--- src/rtl/nor_chain_pulse_sweeper_if.sv ---
// Bus bundle between the test/configuration logic and the NOR-chain pulse sweeper.
// The master side is the tester; the slave side is the sweeper itself.
interface nor_chain_pulse_sweeper_if #(
    parameter int W = 8
);
    logic         start;
    logic [W-1:0] cfg_min_w;
    logic [W-1:0] cfg_max_w;
    logic [W-1:0] cfg_step;
    logic [W-1:0] cfg_gap;
    logic         chain_out;
    logic         chain_in;
    logic         chain_gnd;
    logic         busy;
    logic         done;
    logic         res_valid;
    logic [W-1:0] res_width;
    logic [3:0]   res_edges;

    modport master (
        output start, cfg_min_w, cfg_max_w, cfg_step, cfg_gap, chain_out,
        input  chain_in, chain_gnd, busy, done, res_valid, res_width, res_edges
    );

    modport slave (
        input  start, cfg_min_w, cfg_max_w, cfg_step, cfg_gap, chain_out,
        output chain_in, chain_gnd, busy, done, res_valid, res_width, res_edges
    );
endinterface

--- src/rtl/nor_chain_pulse_sweeper.sv ---
// Stimulus-and-capture controller for the six-stage NOR chain: parks, settles, sweeps
// pulse widths and counts synchronized output rising edges per pulse.
module nor_chain_pulse_sweeper #(
    parameter int W          = 8,
    parameter int SETTLE_CYC = 8
) (
    input  logic                         myclk,
    input  logic                         myrst,
    nor_chain_pulse_sweeper_if.slave     bus
);
    localparam int SW = $clog2(SETTLE_CYC + 1);
    localparam int TW = (SW > W) ? SW : W;
    localparam logic [TW-1:0] SETTLE_LOAD = TW'(SETTLE_CYC - 1);
    localparam logic [W-1:0]  ONE_W       = {{(W-1){1'b0}}, 1'b1};

    typedef enum logic [2:0] {
        S_IDLE   = 3'd0,
        S_SETTLE = 3'd1,
        S_PULSE  = 3'd2,
        S_GAP    = 3'd3,
        S_REPORT = 3'd4,
        S_DONE   = 3'd5
    } state_t;

    state_t        state_r, state_nxt_s;
    logic [TW-1:0] tmr_r, tmr_nxt_s;
    logic [W-1:0]  cur_w_r, cur_w_nxt_s;
    logic [W-1:0]  min_r, max_r, step_r, gap_r;
    logic [W:0]    sum_s;
    logic [3:0]    cnt_r, cnt_nxt_s;
    logic          sync1_r, sync2_r, sync3_r, edge_r;
    logic          chain_in_r, chain_gnd_r, busy_r, done_r, res_valid_r;
    logic [W-1:0]  res_width_r;
    logic [3:0]    res_edges_r;

    // Zero-valued width/step/gap settings behave as 1.
    function automatic logic [W-1:0] nz(input logic [W-1:0] v);
        return (v == {W{1'b0}}) ? ONE_W : v;
    endfunction

    function automatic logic [3:0] sat_inc(input logic [3:0] v);
        return (v == 4'd15) ? v : v + 4'd1;
    endfunction

    // Synchronizer and rising-edge detect for the asynchronous chain output.
    always_ff @(posedge myclk) begin
        if (myrst) begin
            sync1_r <= 1'b0;
            sync2_r <= 1'b0;
            sync3_r <= 1'b0;
            edge_r  <= 1'b0;
        end else begin
            sync1_r <= bus.chain_out;
            sync2_r <= sync1_r;
            sync3_r <= sync2_r;
            edge_r  <= sync2_r & ~sync3_r;
        end
    end

    // Sequencer next-state, phase timer, current width and edge counter.
    always_comb begin
        state_nxt_s = state_r;
        tmr_nxt_s   = tmr_r;
        cur_w_nxt_s = cur_w_r;
        sum_s       = {1'b0, cur_w_r} + {1'b0, step_r};
        if ((state_r == S_PULSE || state_r == S_GAP) && edge_r) begin
            cnt_nxt_s = sat_inc(cnt_r);
        end else begin
            cnt_nxt_s = cnt_r;
        end
        case (state_r)
            S_IDLE: begin
                if (bus.start) begin
                    state_nxt_s = S_SETTLE;
                    tmr_nxt_s   = SETTLE_LOAD;
                end else begin
                    state_nxt_s = S_IDLE;
                end
            end
            S_SETTLE: begin
                if (tmr_r != {TW{1'b0}}) begin
                    tmr_nxt_s = tmr_r - {{(TW-1){1'b0}}, 1'b1};
                end else if (min_r > max_r) begin
                    state_nxt_s = S_DONE;
                end else begin
                    state_nxt_s = S_PULSE;
                    cur_w_nxt_s = min_r;
                    tmr_nxt_s   = TW'(min_r - ONE_W);
                    cnt_nxt_s   = 4'd0;
                end
            end
            S_PULSE: begin
                if (tmr_r != {TW{1'b0}}) begin
                    tmr_nxt_s = tmr_r - {{(TW-1){1'b0}}, 1'b1};
                end else begin
                    state_nxt_s = S_GAP;
                    tmr_nxt_s   = TW'(gap_r - ONE_W);
                end
            end
            S_GAP: begin
                if (tmr_r != {TW{1'b0}}) begin
                    tmr_nxt_s = tmr_r - {{(TW-1){1'b0}}, 1'b1};
                end else begin
                    state_nxt_s = S_REPORT;
                end
            end
            S_REPORT: begin
                // Width arithmetic is one bit wider so a wrap past 2^W-1 ends the sweep.
                if (sum_s[W] || (sum_s > {1'b0, max_r})) begin
                    state_nxt_s = S_DONE;
                end else begin
                    state_nxt_s = S_PULSE;
                    cur_w_nxt_s = sum_s[W-1:0];
                    tmr_nxt_s   = TW'(sum_s[W-1:0] - ONE_W);
                    cnt_nxt_s   = 4'd0;
                end
            end
            S_DONE: begin
                state_nxt_s = S_IDLE;
            end
            default: begin
                state_nxt_s = S_IDLE;
            end
        endcase
    end

    // Sequencer state, working registers and configuration captured at start.
    always_ff @(posedge myclk) begin
        if (myrst) begin
            state_r <= S_IDLE;
            tmr_r   <= {TW{1'b0}};
            cur_w_r <= {W{1'b0}};
            cnt_r   <= 4'd0;
            min_r   <= ONE_W;
            max_r   <= {W{1'b0}};
            step_r  <= ONE_W;
            gap_r   <= ONE_W;
        end else begin
            state_r <= state_nxt_s;
            tmr_r   <= tmr_nxt_s;
            cur_w_r <= cur_w_nxt_s;
            cnt_r   <= cnt_nxt_s;
            if (state_r == S_IDLE && bus.start) begin
                min_r  <= nz(bus.cfg_min_w);
                max_r  <= bus.cfg_max_w;
                step_r <= nz(bus.cfg_step);
                gap_r  <= nz(bus.cfg_gap);
            end
        end
    end

    // Outputs are registered from the next state so they line up with the state register.
    always_ff @(posedge myclk) begin
        if (myrst) begin
            chain_gnd_r <= 1'b1;
            chain_in_r  <= 1'b0;
            busy_r      <= 1'b0;
            done_r      <= 1'b0;
            res_valid_r <= 1'b0;
            res_width_r <= {W{1'b0}};
            res_edges_r <= 4'd0;
        end else begin
            chain_gnd_r <= (state_nxt_s == S_IDLE);
            chain_in_r  <= (state_nxt_s == S_PULSE);
            busy_r      <= (state_nxt_s != S_IDLE);
            done_r      <= (state_nxt_s == S_DONE);
            res_valid_r <= (state_nxt_s == S_REPORT);
            if (state_nxt_s == S_REPORT) begin
                res_width_r <= cur_w_r;
                res_edges_r <= cnt_nxt_s;
            end
        end
    end

    assign bus.chain_in  = chain_in_r;
    assign bus.chain_gnd = chain_gnd_r;
    assign bus.busy      = busy_r;
    assign bus.done      = done_r;
    assign bus.res_valid = res_valid_r;
    assign bus.res_width = res_width_r;
    assign bus.res_edges = res_edges_r;
endmodule

--- src/flat_wrapper.sv ---
// flat-port wrapper written by rule: the top's interface ports become plain ports
module nor_chain_pulse_sweeper_flat 
#(
    parameter int W          = 8,
    parameter int SETTLE_CYC = 8
)
  (myclk, myrst, bus_start, bus_cfg_min_w, bus_cfg_max_w, bus_cfg_step, bus_cfg_gap, bus_chain_out, bus_chain_in, bus_chain_gnd, bus_busy, bus_done, bus_res_valid, bus_res_width, bus_res_edges);
  nor_chain_pulse_sweeper_if #(.W(W)) bus_i ();
  input  logic myclk;
  input  logic myrst;
  input wire logic [$bits(bus_i.start)-1:0] bus_start;
  input wire logic [$bits(bus_i.cfg_min_w)-1:0] bus_cfg_min_w;
  input wire logic [$bits(bus_i.cfg_max_w)-1:0] bus_cfg_max_w;
  input wire logic [$bits(bus_i.cfg_step)-1:0] bus_cfg_step;
  input wire logic [$bits(bus_i.cfg_gap)-1:0] bus_cfg_gap;
  input wire logic [$bits(bus_i.chain_out)-1:0] bus_chain_out;
  output wire logic [$bits(bus_i.chain_in)-1:0] bus_chain_in;
  output wire logic [$bits(bus_i.chain_gnd)-1:0] bus_chain_gnd;
  output wire logic [$bits(bus_i.busy)-1:0] bus_busy;
  output wire logic [$bits(bus_i.done)-1:0] bus_done;
  output wire logic [$bits(bus_i.res_valid)-1:0] bus_res_valid;
  output wire logic [$bits(bus_i.res_width)-1:0] bus_res_width;
  output wire logic [$bits(bus_i.res_edges)-1:0] bus_res_edges;
  assign bus_i.start = bus_start;
  assign bus_i.cfg_min_w = bus_cfg_min_w;
  assign bus_i.cfg_max_w = bus_cfg_max_w;
  assign bus_i.cfg_step = bus_cfg_step;
  assign bus_i.cfg_gap = bus_cfg_gap;
  assign bus_i.chain_out = bus_chain_out;
  assign bus_chain_in = bus_i.chain_in;
  assign bus_chain_gnd = bus_i.chain_gnd;
  assign bus_busy = bus_i.busy;
  assign bus_done = bus_i.done;
  assign bus_res_valid = bus_i.res_valid;
  assign bus_res_width = bus_i.res_width;
  assign bus_res_edges = bus_i.res_edges;
  nor_chain_pulse_sweeper #(.W(W), .SETTLE_CYC(SETTLE_CYC)) u_core (.myclk(myclk), .myrst(myrst), .bus(bus_i));
endmodule
--- config.mk ---
export PLATFORM = asap7
export DESIGN_NAME = nor_chain_pulse_sweeper_flat
export DESIGN_NICKNAME = d
export VERILOG_FILES = /design/src/rtl/nor_chain_pulse_sweeper_if.sv /design/src/rtl/nor_chain_pulse_sweeper.sv /design/src/flat_wrapper.sv
export SDC_FILE = /design/constraint.sdc
export NUM_CORES = 1
export LEC_CHECK = 0
export ABC_AREA = 1
export ABC_CLOCK_PERIOD_IN_PS = 1129
export BUFFER_PORTS_ARGS = -buffer_cell BUFx2_ASAP7_75t_R
export CORE_MARGIN = 1
export CORE_UTILIZATION = 45
export CORNER = WC
export DETAILED_ROUTE_END_ITERATION = 6
export GPL_ROUTABILITY_DRIVEN = 0
export RECOVER_POWER = 50
export SETUP_SLACK_MARGIN = 10.0
export SYNTH_ARGS = -nofsm -noshare
export SYNTH_HDL_FRONTEND = slang
export SYNTH_SLANG_ARGS = --single-unit
--- constraint.sdc ---
# times in ps, capacitances in fF
create_clock -name myclk -period 1129 [get_ports myclk]
set_input_delay 225.8 -clock myclk [delete_from_list [all_inputs] [get_ports myclk]]
set_output_delay 225.8 -clock myclk [all_outputs]
set_load 10 [all_outputs]
# Yosys cells after proc, flatten, opt, wreduce, memory -nomap -nowiden
# Index checks and enable logic that the tools add are counted.
[totals]
ff_bits = 76
latchBits = 0
ramBits = 0
rom_bits = 0
in_bits = 36
output_inout_bits = 17
wordCells = 85
memories = 0
[op_classes]
n_addsub = 6
n_mul = 0
div_mod_pow = 0
magnitude_cmp = 2
n_eq_ne = 14
shift = 0
muxes = 27
bitwise_logic = 2
n_reduce_logical = 15
[op_table]
columns = ["op", "count"]
rows = [
  ["8-bit 2-to-1 mux", 12],
  ["8-bit case mux with 5 select lines", 1],
  ["8-bit by 1-bit subtractor with 8-bit output, second input constant", 4],
  ["8-bit logical NOT", 3],
  ["4-bit 2-to-1 mux", 5],
  ["8-bit case mux with 2 select lines", 1],
  ["3-bit 2-to-1 mux", 5],
  ["3-bit case mux with 5 select lines", 1],
  ["2-bit inequality test, second input constant", 5],
  ["8-bit by 8-bit adder with 9-bit output", 1],
  ["3-bit by 2-bit equality test with 1-bit output, second input constant", 3],
  ["3-bit equality test, second input constant", 3],
  ["9-bit by 8-bit > comparator with 1-bit output", 1],
  ["8-bit > comparator", 1],
  ["4-bit case mux with 2 select lines", 1],
  ["8-bit nonzero test", 1],
  ["3-bit logical NOT", 2],
  ["5-bit AND reduction", 1],
  ["5-bit nonzero test", 1],
  ["4-bit by 1-bit adder with 4-bit output, second input constant", 1],
  ["4-bit equality test, second input constant", 1],
  ["4-bit AND reduction", 1],
  ["3-bit by 1-bit equality test with 1-bit output, second input constant", 1],
  ["3-bit by 2-bit inequality test with 1-bit output, second input constant", 1],
  ["other kinds (7)", 9],
]

# Longest topological paths before layout
# Gate-level depths: netlist of the first run.
[depth]
ltp_word = 7
ltp_mapped = 22
depth_no_buf = 21

# Worst setup path before layout of the first run
# Ideal clock, no wire load.
[synth_timing]
path_type = "flip-flop to flip-flop"
startpoint = "reg u_core.step_r[3]"
endpoint = "reg u_core.res_edges_r[0], in the netlist u_core.bus.res_edges[0]"
setup_time_ps = 29.9
arrival_ps = 837.3
required_ps = 1099.1
slack_ps = 261.8
stages_incl_launch_ff = 22
n_path_buf = 1
cell_sequence = "DFFHQNx1 > XOR2x2 > NAND2x2 > INVx1 > AOI21x1 > NOR2x1 > OAI22x1 > FAx1 > INVx1 > NAND2x1 > NAND2x1 > NOR2x1 > NAND3x1 > NOR2x1 > NAND3x1 > NOR2x1 > NAND2x2 > OAI21x1 > OAI21x1 > BUFx4f > OAI21x1 > AOI21x1"
[synth_via]
elab_chain_cells = 6
elab_cells_between_ends = 8
cone_classes = "add/sub: 1; order compare: 1; eq/ne: 1; mux: 4; reduce/logical: 1"
[synth_lines]
columns = ["item", "line_no", "source"]
rows = [
  ["start, declared", "nor_chain_pulse_sweeper.sv:28", "logic [W-1:0] min_r, max_r, step_r, gap_r;"],
  ["start signal, assigned", "nor_chain_pulse_sweeper.sv:146", "step_r <= nz(bus.cfg_step);"],
  ["8-bit by 8-bit adder with 9-bit output *", "nor_chain_pulse_sweeper.sv:65", "sum_s = {1'b0, cur_w_r} + {1'b0, step_r};"],
  ["9-bit by 8-bit > comparator with 1-bit output", "nor_chain_pulse_sweeper.sv:109", "if (sum_s[W] || (sum_s > {1'b0, max_r})) begin"],
  ["1-bit logical OR *", "nor_chain_pulse_sweeper.sv:109", ""],
  ["3-bit 2-to-1 mux", "nor_chain_pulse_sweeper.sv:109", ""],
  ["3-bit case mux with 5 select lines", "nor_chain_pulse_sweeper.sv:71", "case (state_r)"],
  ["3-bit equality test", "nor_chain_pulse_sweeper.sv:168", "if (state_nxt_s == S_REPORT) begin"],
  ["end signal, assigned", "nor_chain_pulse_sweeper.sv:170", "res_edges_r <= cnt_nxt_s;"],
  ["end, declared", "nor_chain_pulse_sweeper.sv:34", "logic [3:0] res_edges_r;"],
]
# Mark *: on every way between the ends. The rest lies on a longest branch, timed or not.
# A chain may end at the register's enable or synchronous reset.

# Worst setup path after layout of the first run
[layout_timing]
startpoint = "reg u_core.cur_w_r[2]"
endpoint = "reg u_core.res_edges_r[1], in the netlist u_core.bus.res_edges[1]"
[layout_via]
elab_chain_cells = 6
elab_cells_between_ends = 8
cone_classes = "add/sub: 1; order compare: 1; eq/ne: 1; mux: 4; reduce/logical: 1"
[layout_lines]
columns = ["item", "line_no", "source"]
rows = [
  ["start, declared", "nor_chain_pulse_sweeper.sv:27", "logic [W-1:0] cur_w_r, cur_w_nxt_s;"],
  ["start signal, assigned", "nor_chain_pulse_sweeper.sv:132", "cur_w_r <= {W{1'b0}};"],
  ["start signal, assigned", "nor_chain_pulse_sweeper.sv:141", "cur_w_r <= cur_w_nxt_s;"],
  ["8-bit by 8-bit adder with 9-bit output *", "nor_chain_pulse_sweeper.sv:65", ""],
  ["9-bit by 8-bit > comparator with 1-bit output", "nor_chain_pulse_sweeper.sv:109", ""],
  ["1-bit logical OR *", "nor_chain_pulse_sweeper.sv:109", ""],
  ["3-bit 2-to-1 mux", "nor_chain_pulse_sweeper.sv:109", ""],
  ["3-bit case mux with 5 select lines", "nor_chain_pulse_sweeper.sv:71", ""],
  ["3-bit equality test", "nor_chain_pulse_sweeper.sv:168", ""],
]
# Marked as above.

==> impl_metrics.toml, run 1 <==
[status]
outcome = "finished, violations left"
violations = "slew limit"

[final_layout]
fin_nets = 751
diodes = 0
layout_commonest_cell = "INVx1"
drive_gt1_share_pct = 30.6
regArea_sq_um = 22.2
final.fill_count = 954
areaGrowthSynthToFinish_pct = 7.30
fin_cells = 816
final_cell_mix = "INVx1 (100), DFFHQNx1 (76), NAND2x1 (74)"
multi_input_comb_area_sq_um = 50.3

[critical_path]
cp.required_ps = 1222
startpoint_type = "flip-flop"
ff2ff_path_depth = 22
path_delay_family = "simple AND/OR/NAND/NOR gates"
crit_path_end_kind = "flip-flop"
crit_fanout = 10
cp_data_arrival_time_ps = 1084
crit_chain = "NOR2x1 > INVx2 > OAI21x1 > AOI21x1 > NOR2x1 > OAI22x1 > FAx1 > INVx1 > NAND2x1 > NAND2x1 > NOR2x1 > NAND3x1 > NOR2x1 > NAND3x1 > NOR2x1 > NAND2x2 > OAI21x1 > OAI21x1 > BUFx2 > OAI21x1 > NAND2x1 > NOR2x1"
worst-setup-path-type = "reg -> reg"
critPathBufInv = 3
slowest_delay_ps = 126
worst-path-stages = 22
crit_top_cell = "NOR2x1"
slowest_stage = "DFFHQNx1"

[flow_run]
drv_cap = 0

[timing]
period_share_pct = 87.9
worst-slew-pin-transition_ps = 367
final-max-slew-violation-count = 33
skew_ps = 7.21
fmax_ghz = 1.01
hold_violations = 0
rsz0062_at_grt = "no"
setup_viol = 0
relSlewSlack_pct = -14.6
tns_ps = 0
period_needed_ps = 992

[global_route]
grt_usage_pct = 8.35
overflow = 0
grt_pass1_vias = 5147
grt_first_pass_wirelength_microns = 2470
grt_max_degree = 35

[power]
p_per_area_nw_per_um2 = 5470
ir_drop_mv = 1.41
fin_total_pwr_uw = 470
leakagePower_nw = 993

[synthesis]
syn_area_per_cell_sq_um = 0.117
syn_inst = 683
yosysWarnings = 1
ys_async_sr_fraction_pct = 0
yosysSeqAreaShare_pct = 27.7
yosysUniqueCellTypes = 34
synth_area_sq_um = 80.1
synthFlopType = "DFFHQNx1"
ys_ff_latch = 76
syn-num-nets = 721

[floorplan]
pin_count = 53
die_area_sq_um = 235
core-area_sq_um = 176
die_w_microns = 15.3
fp.dieH_microns = 15.3
start_util_pct = 45.6
num_rows = 49

[route]
vias = 5387
via_per_inst = 6.60
antenna_left = 0
wirelength_microns = 1520
wl_per_cell_microns = 1.86
firstDrtPassIters = 4
dr.first_iter.drc_count = 112
drc = 0

[worst_hold_path]
hp-class = "reg -> reg"
min_path_cells = 1

[clock_network]
ctsResizeCount = 0
cts_setup_buffers = 0
path_clk_slew_ps = 39
clkSinkCount = 76
cts_buffers = 9
cts_buffer_depth = 2
clk_latency_ps = 95
root_buffer = "BUFx4"
ctsHoldBuffers = 0
cts_tree = "done"
htreeDepth = 3

[placement]
port_buffers = 52
dp_hpwl_microns = 1240
dp.cells = 800
## path summary, 6_finish.rpt
path / start / endpoint / slack, ps
setup reg to reg: u_core.cur_w_r[2]$_SDFFE_PP0P_ / u_core.bus.res_edges[1]$_SDFFE_PP0P_ / 137
hold / removal: u_core.sync1_r$_SDFF_PP0_ / u_core.sync2_r$_SDFF_PP0_ / 73
setup / recovery: u_core.cur_w_r[2]$_SDFFE_PP0P_ / u_core.bus.res_edges[1]$_SDFFE_PP0P_ / 137
hold reg to reg: u_core.sync1_r$_SDFF_PP0_ / u_core.sync2_r$_SDFF_PP0_ / 73
## cell families after synthesis
kind of cell	after synthesis	share of synthesized area, %
xor+xnor	37	7.41
compound gates	188	25.9
flops	76	27.7
simple gates	234	28.2
buf+inv	141	9.50
fa+ha+maj	7	1.33
## metrics by stage
step / setup slack (ps) / area, sq um / utilization (%) / hold slack (ps)
5_1_grt: 89.9 / 85.9 / 48.9 / 76.2
3_5_place_dp: 144 / 84.1 / 47.8 / 73.3
4_1_cts: 138 / 85.9 / 48.9 / 73.9
2_1_floorplan: 262 / 80.1 / - / 71.7
6_report: 137 / 85.9 / 48.9 / 72.9
3_3_place_gp: 165 / 84.1 / 47.8 / 72.6
## registers in the layout, indices dropped and copies added, names as in the netlist, 3 cells and up
signal                cells
u_core.bus.res_edges      4
u_core.max_r              8
u_core.gap_r              8
u_core.step_r             8
u_core.tmr_r              8
u_core.bus.res_width      8
u_core.state_r            3
u_core.cur_w_r            8
u_core.cnt_r              4
u_core.min_r              8
## area by class of cell
cell class                 count  share of cell area (%)
multi-input combinational    466                    58.5
sequential                    76                    25.8
inverter                     103                    5.29
timing repair buffer          57                    4.84
tap                           98                    3.33
clock buffer                  10                    1.31
clock inverter                 6                   0.899
## power by group
part | internal [mW] | switching, mW | total, mW
logic | 0.131 | 0.180 | 0.311
clock network | 0.0166 | 0.0242 | 0.0408
registers | 0.0951 | 0.0228 | 0.118
## cells in the mapped netlist (all sizes together) (3+ instances only)
master,instances,area (sq um)
AND2,26,2.27
AND3,16,1.40
AO21,23,2.01
AOI21,44,5.13
BUF,38,3.06
DFFHQN,76,22.2
INV,103,4.55
MAJ,5,0.656
NAND2,79,7.20
NAND3,15,2.54
NOR2,75,6.74
NOR3,4,0.642
OA21,48,4.90
OA211,14,1.63
OAI21,51,5.95
OR2,4,0.350
OR3,10,0.875
OR5,3,0.350
XNOR2,9,1.44
XOR2,28,4.49
## per-layer routing
metal	vias to the layer above	GRT usage [%]	wire length, microns
M1	2242	-	-
M2	2896	20.0	664
M3	216	16.2	722
M4	33	1.99	94
M5	0	2.52	39
M6	0	0	0
M7	-	0	0
Power figures use the tool's default switching activity.
==> run 2: changes to the inputs <==
- ABC_AREA: 1 -> 0
- PLACE_DENSITY: not set -> 0.65
==> run 2 against run 1 <==
The run still ends with slew limit unresolved. Routed wire length is 9.3% lower. Utilization is 1.5 points lower. Setup slack better by 99 ps. Critical path type unchanged. Highest routed layer unchanged.
==> impl_metrics.toml, run 2 <==
[global_route]
grtUsagem2_pct = 19.3
grt_use_m3_pct = 13.9
grt_first_pass_wirelength_microns = 2240
grt_usage_pct = 7.78
overflow = 0
grt_max_degree = 66
busiest_layer = "M2"
use_m4_pct = 2.59
grt_pass1_vias = 4564

[critical_path]
cp_data_arrival_time_ps = 966
crit_start = "u_core.cur_w_r[2]$_SDFFE_PP0P_"
crit_fanout = 12
worst-setup-path-type = "reg -> reg"
slowest_delay_ps = 139
crit_chain = "AND2x2 > AOI211x1 > AOI21x1 > MAJx2 > MAJx2 > FAx1 > AO21x1 > OR3x1 > AOI21x1 > OAI21x1 > OA21x2 > OA21x2 > NOR2x2 > AND3x1"
cp.required_ps = 1202
crit_path_end_kind = "flip-flop"
slowest_stage = "FAx1"
startpoint_type = "flip-flop"
path_delay_family = "compound AO/OA/AOI/OAI gates"
r2r-start = "u_core.cur_w_r[2]$_SDFFE_PP0P_"
critPathBufInv = 0

[floorplan]
die_area_sq_um = 221
die_w_microns = 14.9
fp.dieH_microns = 14.9
num_rows = 47
pin_count = 53
start_util_pct = 45.8
core-area_sq_um = 162

[final_layout]
final.fill_count = 843
areaGrowthSynthToFinish_pct = 3.35
diodes = 0
design_area_sq_um = 76.9
drive_gt1_share_pct = 40.5
final_cell_mix = "DFFHQNx1 (76), NAND2x1 (62), INVx1 (58)"
layout_commonest_cell = "DFFHQNx1"
fin_nets = 630

[status]
outcome = "finished, violations left"
violations = "slew limit"

[route]
wl_m4_microns = 114
vias = 5017
routedLengthm2_microns = 620
drc = 0
wirelength_microns = 1380
dr.first_iter.drc_count = 162
wl_per_cell_microns = 2.00
antenna_left = 0
via_per_inst = 7.26
firstDrtPassIters = 3
wl_m3_microns = 613

[synthesis]
syn_inst = 604
syn_area_per_cell_sq_um = 0.123
post-synth-top-area-fraction_pct = 29.8
synth_area_sq_um = 74.4
yosysUniqueCellTypes = 40
yosysSeqAreaShare_pct = 29.8
yosysMostFrequentCell = "DFFHQNx1"
synthFlopType = "DFFHQNx1"
yosysWarnings = 1
synth_area_leader_cell = "DFFHQNx1"
ys_top_cells_by_count = "DFFHQNx1 (76), BUFx2 (68), NAND2x1 (62)"
syn-num-nets = 642
synth_top_cells_by_area = "DFFHQNx1 (30%), OA211x2 (8.2%), NAND2x1 (7.3%), BUFx2 (6.7%), XNOR2x2 (6.0%)"
ys_ff_latch = 76
ys_async_sr_fraction_pct = 0

[power]
p_per_area_nw_per_um2 = 4060
leakagePower_nw = 917
ir_drop_mv = 1.11

[flow_run]
drv_cap = 0

[clock_network]
cts_buffers = 9
ctsHoldBuffers = 0
root_buffer = "BUFx4"
path_clk_slew_ps = 41
clkSinkCount = 76
cts_buffer_depth = 2
ctsResizeCount = 0
htreeDepth = 3
cts_tree = "done"
clk_latency_ps = 97
cts_setup_buffers = 0

[timing]
setup_viol = 0
fmax_ghz = 1.12
final-max-slew-violation-count = 125
skew_ps = 7.81
worst-slew-pin-transition_ps = 532
whs_ps = 74.5
rsz0062_at_grt = "no"
period_share_pct = 79.1
period_needed_ps = 893
relSlewSlack_pct = -66.2
hold_violations = 0
tns_ps = 0

[placement]
dp_hpwl_microns = 1030
port_buffers = 52
dpl_cell_area_sq_um = 75.0

[worst_hold_path]
hp-class = "reg -> reg"
hold_path_startpoint = "u_core.sync1_r$_SDFF_PP0_"
-- run 2: cell type report --
type / count / area (sq um) / area share, %
Sequential cell: 76 / 22.2 / 28.8
Timing Repair Buffer: 54 / 3.94 / 5.12
Tap cell: 94 / 2.74 / 3.56
Inverter: 58 / 2.54 / 3.30
Clock buffer: 11 / 1.20 / 1.55
Multi-Input combinational cell: 393 / 43.6 / 56.7
Clock inverter: 5 / 0.744 / 0.967
-- run 2: final timing paths --
path | end | slack, ps | depth (start not counted)
max | u_core.cnt_r[1]$_SDFF_PP0_ | 236 | 14
min | u_core.sync2_r$_SDFF_PP0_ | 74 | 1
max reg2reg | u_core.cnt_r[1]$_SDFF_PP0_ | 236 | 14
min reg2reg | u_core.sync2_r$_SDFF_PP0_ | 74 | 1
-- run 2: cell families after synthesis --
| group | after synthesis | synth area share [%] |
|---|---|---|
| AOI/OAI and AO/OA | 163 | 26.1 |
| xor gates and xnor gates | 40 | 8.66 |
| adders and majority gates | 9 | 1.78 |
| buffers and inverters | 135 | 11.6 |
| DFF | 76 | 29.8 |
| and+or+nand+nor | 181 | 22.0 |
-- run 2: power by group --
part	switching [mW]	total [mW]	leakage [nW]	internal, mW
registers	0.0187	0.103	206	0.0843
logic	0.0785	0.168	682	0.0884
clock network	0.0244	0.0417	29.1	0.0172
-- run 2: per-layer routing --
layer / part of all wire (%) / vias up
M1: - / 2008
M2: 45 / 2721
M3: 44 / 253
M4: 8.3 / 35
M5: 2.3 / 0
M6: 0 / 0
M7: 0 / -
-- run 2: per-stage QoR --
step	instances	setup slack, ps	total power [mW]	util [%]
2_1_floorplan	604	303	0.266	-
3_3_place_gp	675	263	0.269	46.2
3_5_place_dp	675	247	0.271	46.2
4_1_cts	691	243	0.311	47.4
5_1_grt	691	205	0.325	47.3
6_report	691	236	0.312	47.3
-- run 2: worst register-to-register path: stages, from the launching register on --
cell and delay, ps:
DFFHQNx1 133, AND2x2 64, AOI211x1 36, AOI21x1 24, MAJx2 47, MAJx2 46, FAx1 139, AO21x1 67
OR3x1 52, AOI21x1 27, OAI21x1 17, OA21x2 48, OA21x2 69, NOR2x2 49, AND3x1 52
==> run 3: changes to the inputs <==
- ABC_CLOCK_PERIOD_IN_PS: 1129 -> 890
- clock period: 1129 -> 890 ps (I/O delays scaled with it)
==> run 3 against run 2 <==
The flow still finishes with violations (slew limit). First-iteration DRC count fell by 1.9%. Register-to-register slack got worse by 160 ps. Cell count rose by 1.3%. Sequential cell count did not move. Global-route usage rose by 0.073 points. Maximum frequency rose by 9.3%. Critical path type unchanged. Largest cell class unchanged. Largest power group unchanged.
==> impl_metrics.toml, run 3 (synthesized netlist as in run 2, its figures left out) <==
[power]
leakagePower_nw = 934
ir_drop_mv = 1.36
p_per_area_nw_per_um2 = 5200
fin_total_pwr_uw = 404

[timing]
skew_ps = 7.11
period_share_pct = 91.8
fmax_ghz = 1.22
timing.final.ws_setup_ps = 73.3
setup_viol = 0
tns_ps = 0
worst-slew-pin-transition_ps = 426
relSlewSlack_pct = -33.1
hold_violations = 0
rsz0062_at_grt = "no"
final-max-slew-violation-count = 111
period_needed_ps = 817

[critical_path]
ff2ff_path_depth = 14
worst-setup-path-type = "reg -> reg"
startpoint_type = "flip-flop"
r2r-start = "u_core.cur_w_r[1]$_SDFFE_PP0P_"
cp_data_arrival_time_ps = 906
slowest_delay_ps = 111
rr_endpoint = "u_core.tmr_r[0]$_SDFFE_PP0P_"
endpoint = "u_core.tmr_r[0]$_SDFFE_PP0P_"
slowest_stage = "DFFHQNx1"
crit_path_end_kind = "flip-flop"
reg2reg_slack_ps = 73
crit_fanout = 12
crit_chain = "OA22x2 > OAI22x1 > AOI21x1 > MAJx2 > MAJx2 > FAx1 > AO21x1 > OR3x1 > AOI21x1 > OAI21x1 > OA21x2 > OA211x2 > OR2x2 > OA211x2"
cp.required_ps = 980
crit_start = "u_core.cur_w_r[1]$_SDFFE_PP0P_"

[clock_network]
root_buffer = "BUFx4"
cts_buffer_depth = 2
cts_tree = "done"
htreeDepth = 3
path_clk_slew_ps = 40
ctsResizeCount = 0
ctsHoldBuffers = 0
clkSinkCount = 76
cts_setup_buffers = 0
clk_latency_ps = 97
cts_buffers = 9

[route]
via_per_inst = 7.26
wl_per_cell_microns = 1.99
wl_m4_microns = 135
dr.first_iter.drc_count = 159
vias = 5083
wl_m3_microns = 620
drc = 0
firstDrtPassIters = 4
antenna_left = 0
routedLengthm2_microns = 607
wirelength_microns = 1390
routed.top_layer = "M5"

[global_route]
grt_pass1_vias = 4648
overflow = 0
grt_usage_pct = 7.85
grt_max_degree = 65
grt_first_pass_wirelength_microns = 2260

[final_layout]
fin_cells = 700
diodes = 0
final.fill_count = 847
areaGrowthSynthToFinish_pct = 4.53
design_area_sq_um = 77.8
drive_gt1_share_pct = 41.4
layout_commonest_cell = "DFFHQNx1"
final_cell_mix = "DFFHQNx1 (76), BUFx2 (63), NAND2x1 (62)"
fin_nets = 639

[placement]
dpl_cell_area_sq_um = 75.7
dp.cells = 684
dp_hpwl_microns = 1070
dpl_worst_slack_ps = 82.4
port_buffers = 52

[floorplan]
die_area_sq_um = 221
fp.dieH_microns = 14.9
core-area_sq_um = 162
num_rows = 47
pin_count = 53
die_w_microns = 14.9
start_util_pct = 45.8

[status]
violations = "slew limit"
outcome = "finished, violations left"

[flow_run]
drv_cap = 0

[worst_hold_path]
hp-class = "reg -> reg"
[run 3: final cells by class]
type	count	area [sq um]	area share [%]
flip-flops and latches	76	22.2	28.5
multi-input cells	393	43.6	56.0
inverters	58	2.54	3.26
clock buffers	11	1.47	1.89
clock inverters	5	0.685	0.881
repair buffers	63	4.59	5.91
well taps	94	2.74	3.52
[run 3: through the flow]
step	hold WS (ps)	util [%]
2_1_floorplan	71.7	-
3_3_place_gp	74.5	46.6
3_5_place_dp	73.7	46.6
4_1_cts	73.8	47.9
5_1_grt	76.3	47.9
6_report	73.5	47.9
[run 3: how the worst min path moves through the flow]
stage / from / endpoint / slack [ps] / cells past startpoint
2_1_floorplan: u_core.sync1_r$_SDFF_PP0_ / u_core.sync2_r$_SDFF_PP0_ / 72 / 1
3_3_place_gp: u_core.sync1_r$_SDFF_PP0_ / u_core.sync2_r$_SDFF_PP0_ / 74 / 1
3_5_place_dp: u_core.sync1_r$_SDFF_PP0_ / u_core.sync2_r$_SDFF_PP0_ / 74 / 1
4_1_cts: u_core.sync1_r$_SDFF_PP0_ / u_core.sync2_r$_SDFF_PP0_ / 74 / 1
5_1_grt: u_core.sync1_r$_SDFF_PP0_ / u_core.sync2_r$_SDFF_PP0_ / 76 / 1
6_report: u_core.sync1_r$_SDFF_PP0_ / u_core.sync2_r$_SDFF_PP0_ / 74 / 1
[run 3: critical path: cells and delay by family (launching register included)]
kind                     cells  cell delay [ps]
AO/OA/AOI/OAI                9              398
adder cells (fa/ha/maj)      3              196
flip-flops                   1              111
AND/OR/NAND/NOR              2              101
[run 3: report_power, final]
| part | switching, mW | internal (mW) | total, mW | leakage (nW) |
|---|---|---|---|---|
| combinational | 0.103 | 0.113 | 0.217 | 693 |
| sequential | 0.0214 | 0.107 | 0.129 | 206 |
| clock | 0.0313 | 0.0273 | 0.0587 | 34.5 |
| total | 0.155 | 0.248 | 0.404 | 934 |
[run 3: routing by layer]
metal	global-route usage, %	vias up
M6	0	0
M4	2.68	30
M7	0	-
M1	-	2026
M3	14.0	272
M5	2.11	0
M2	19.6	2755
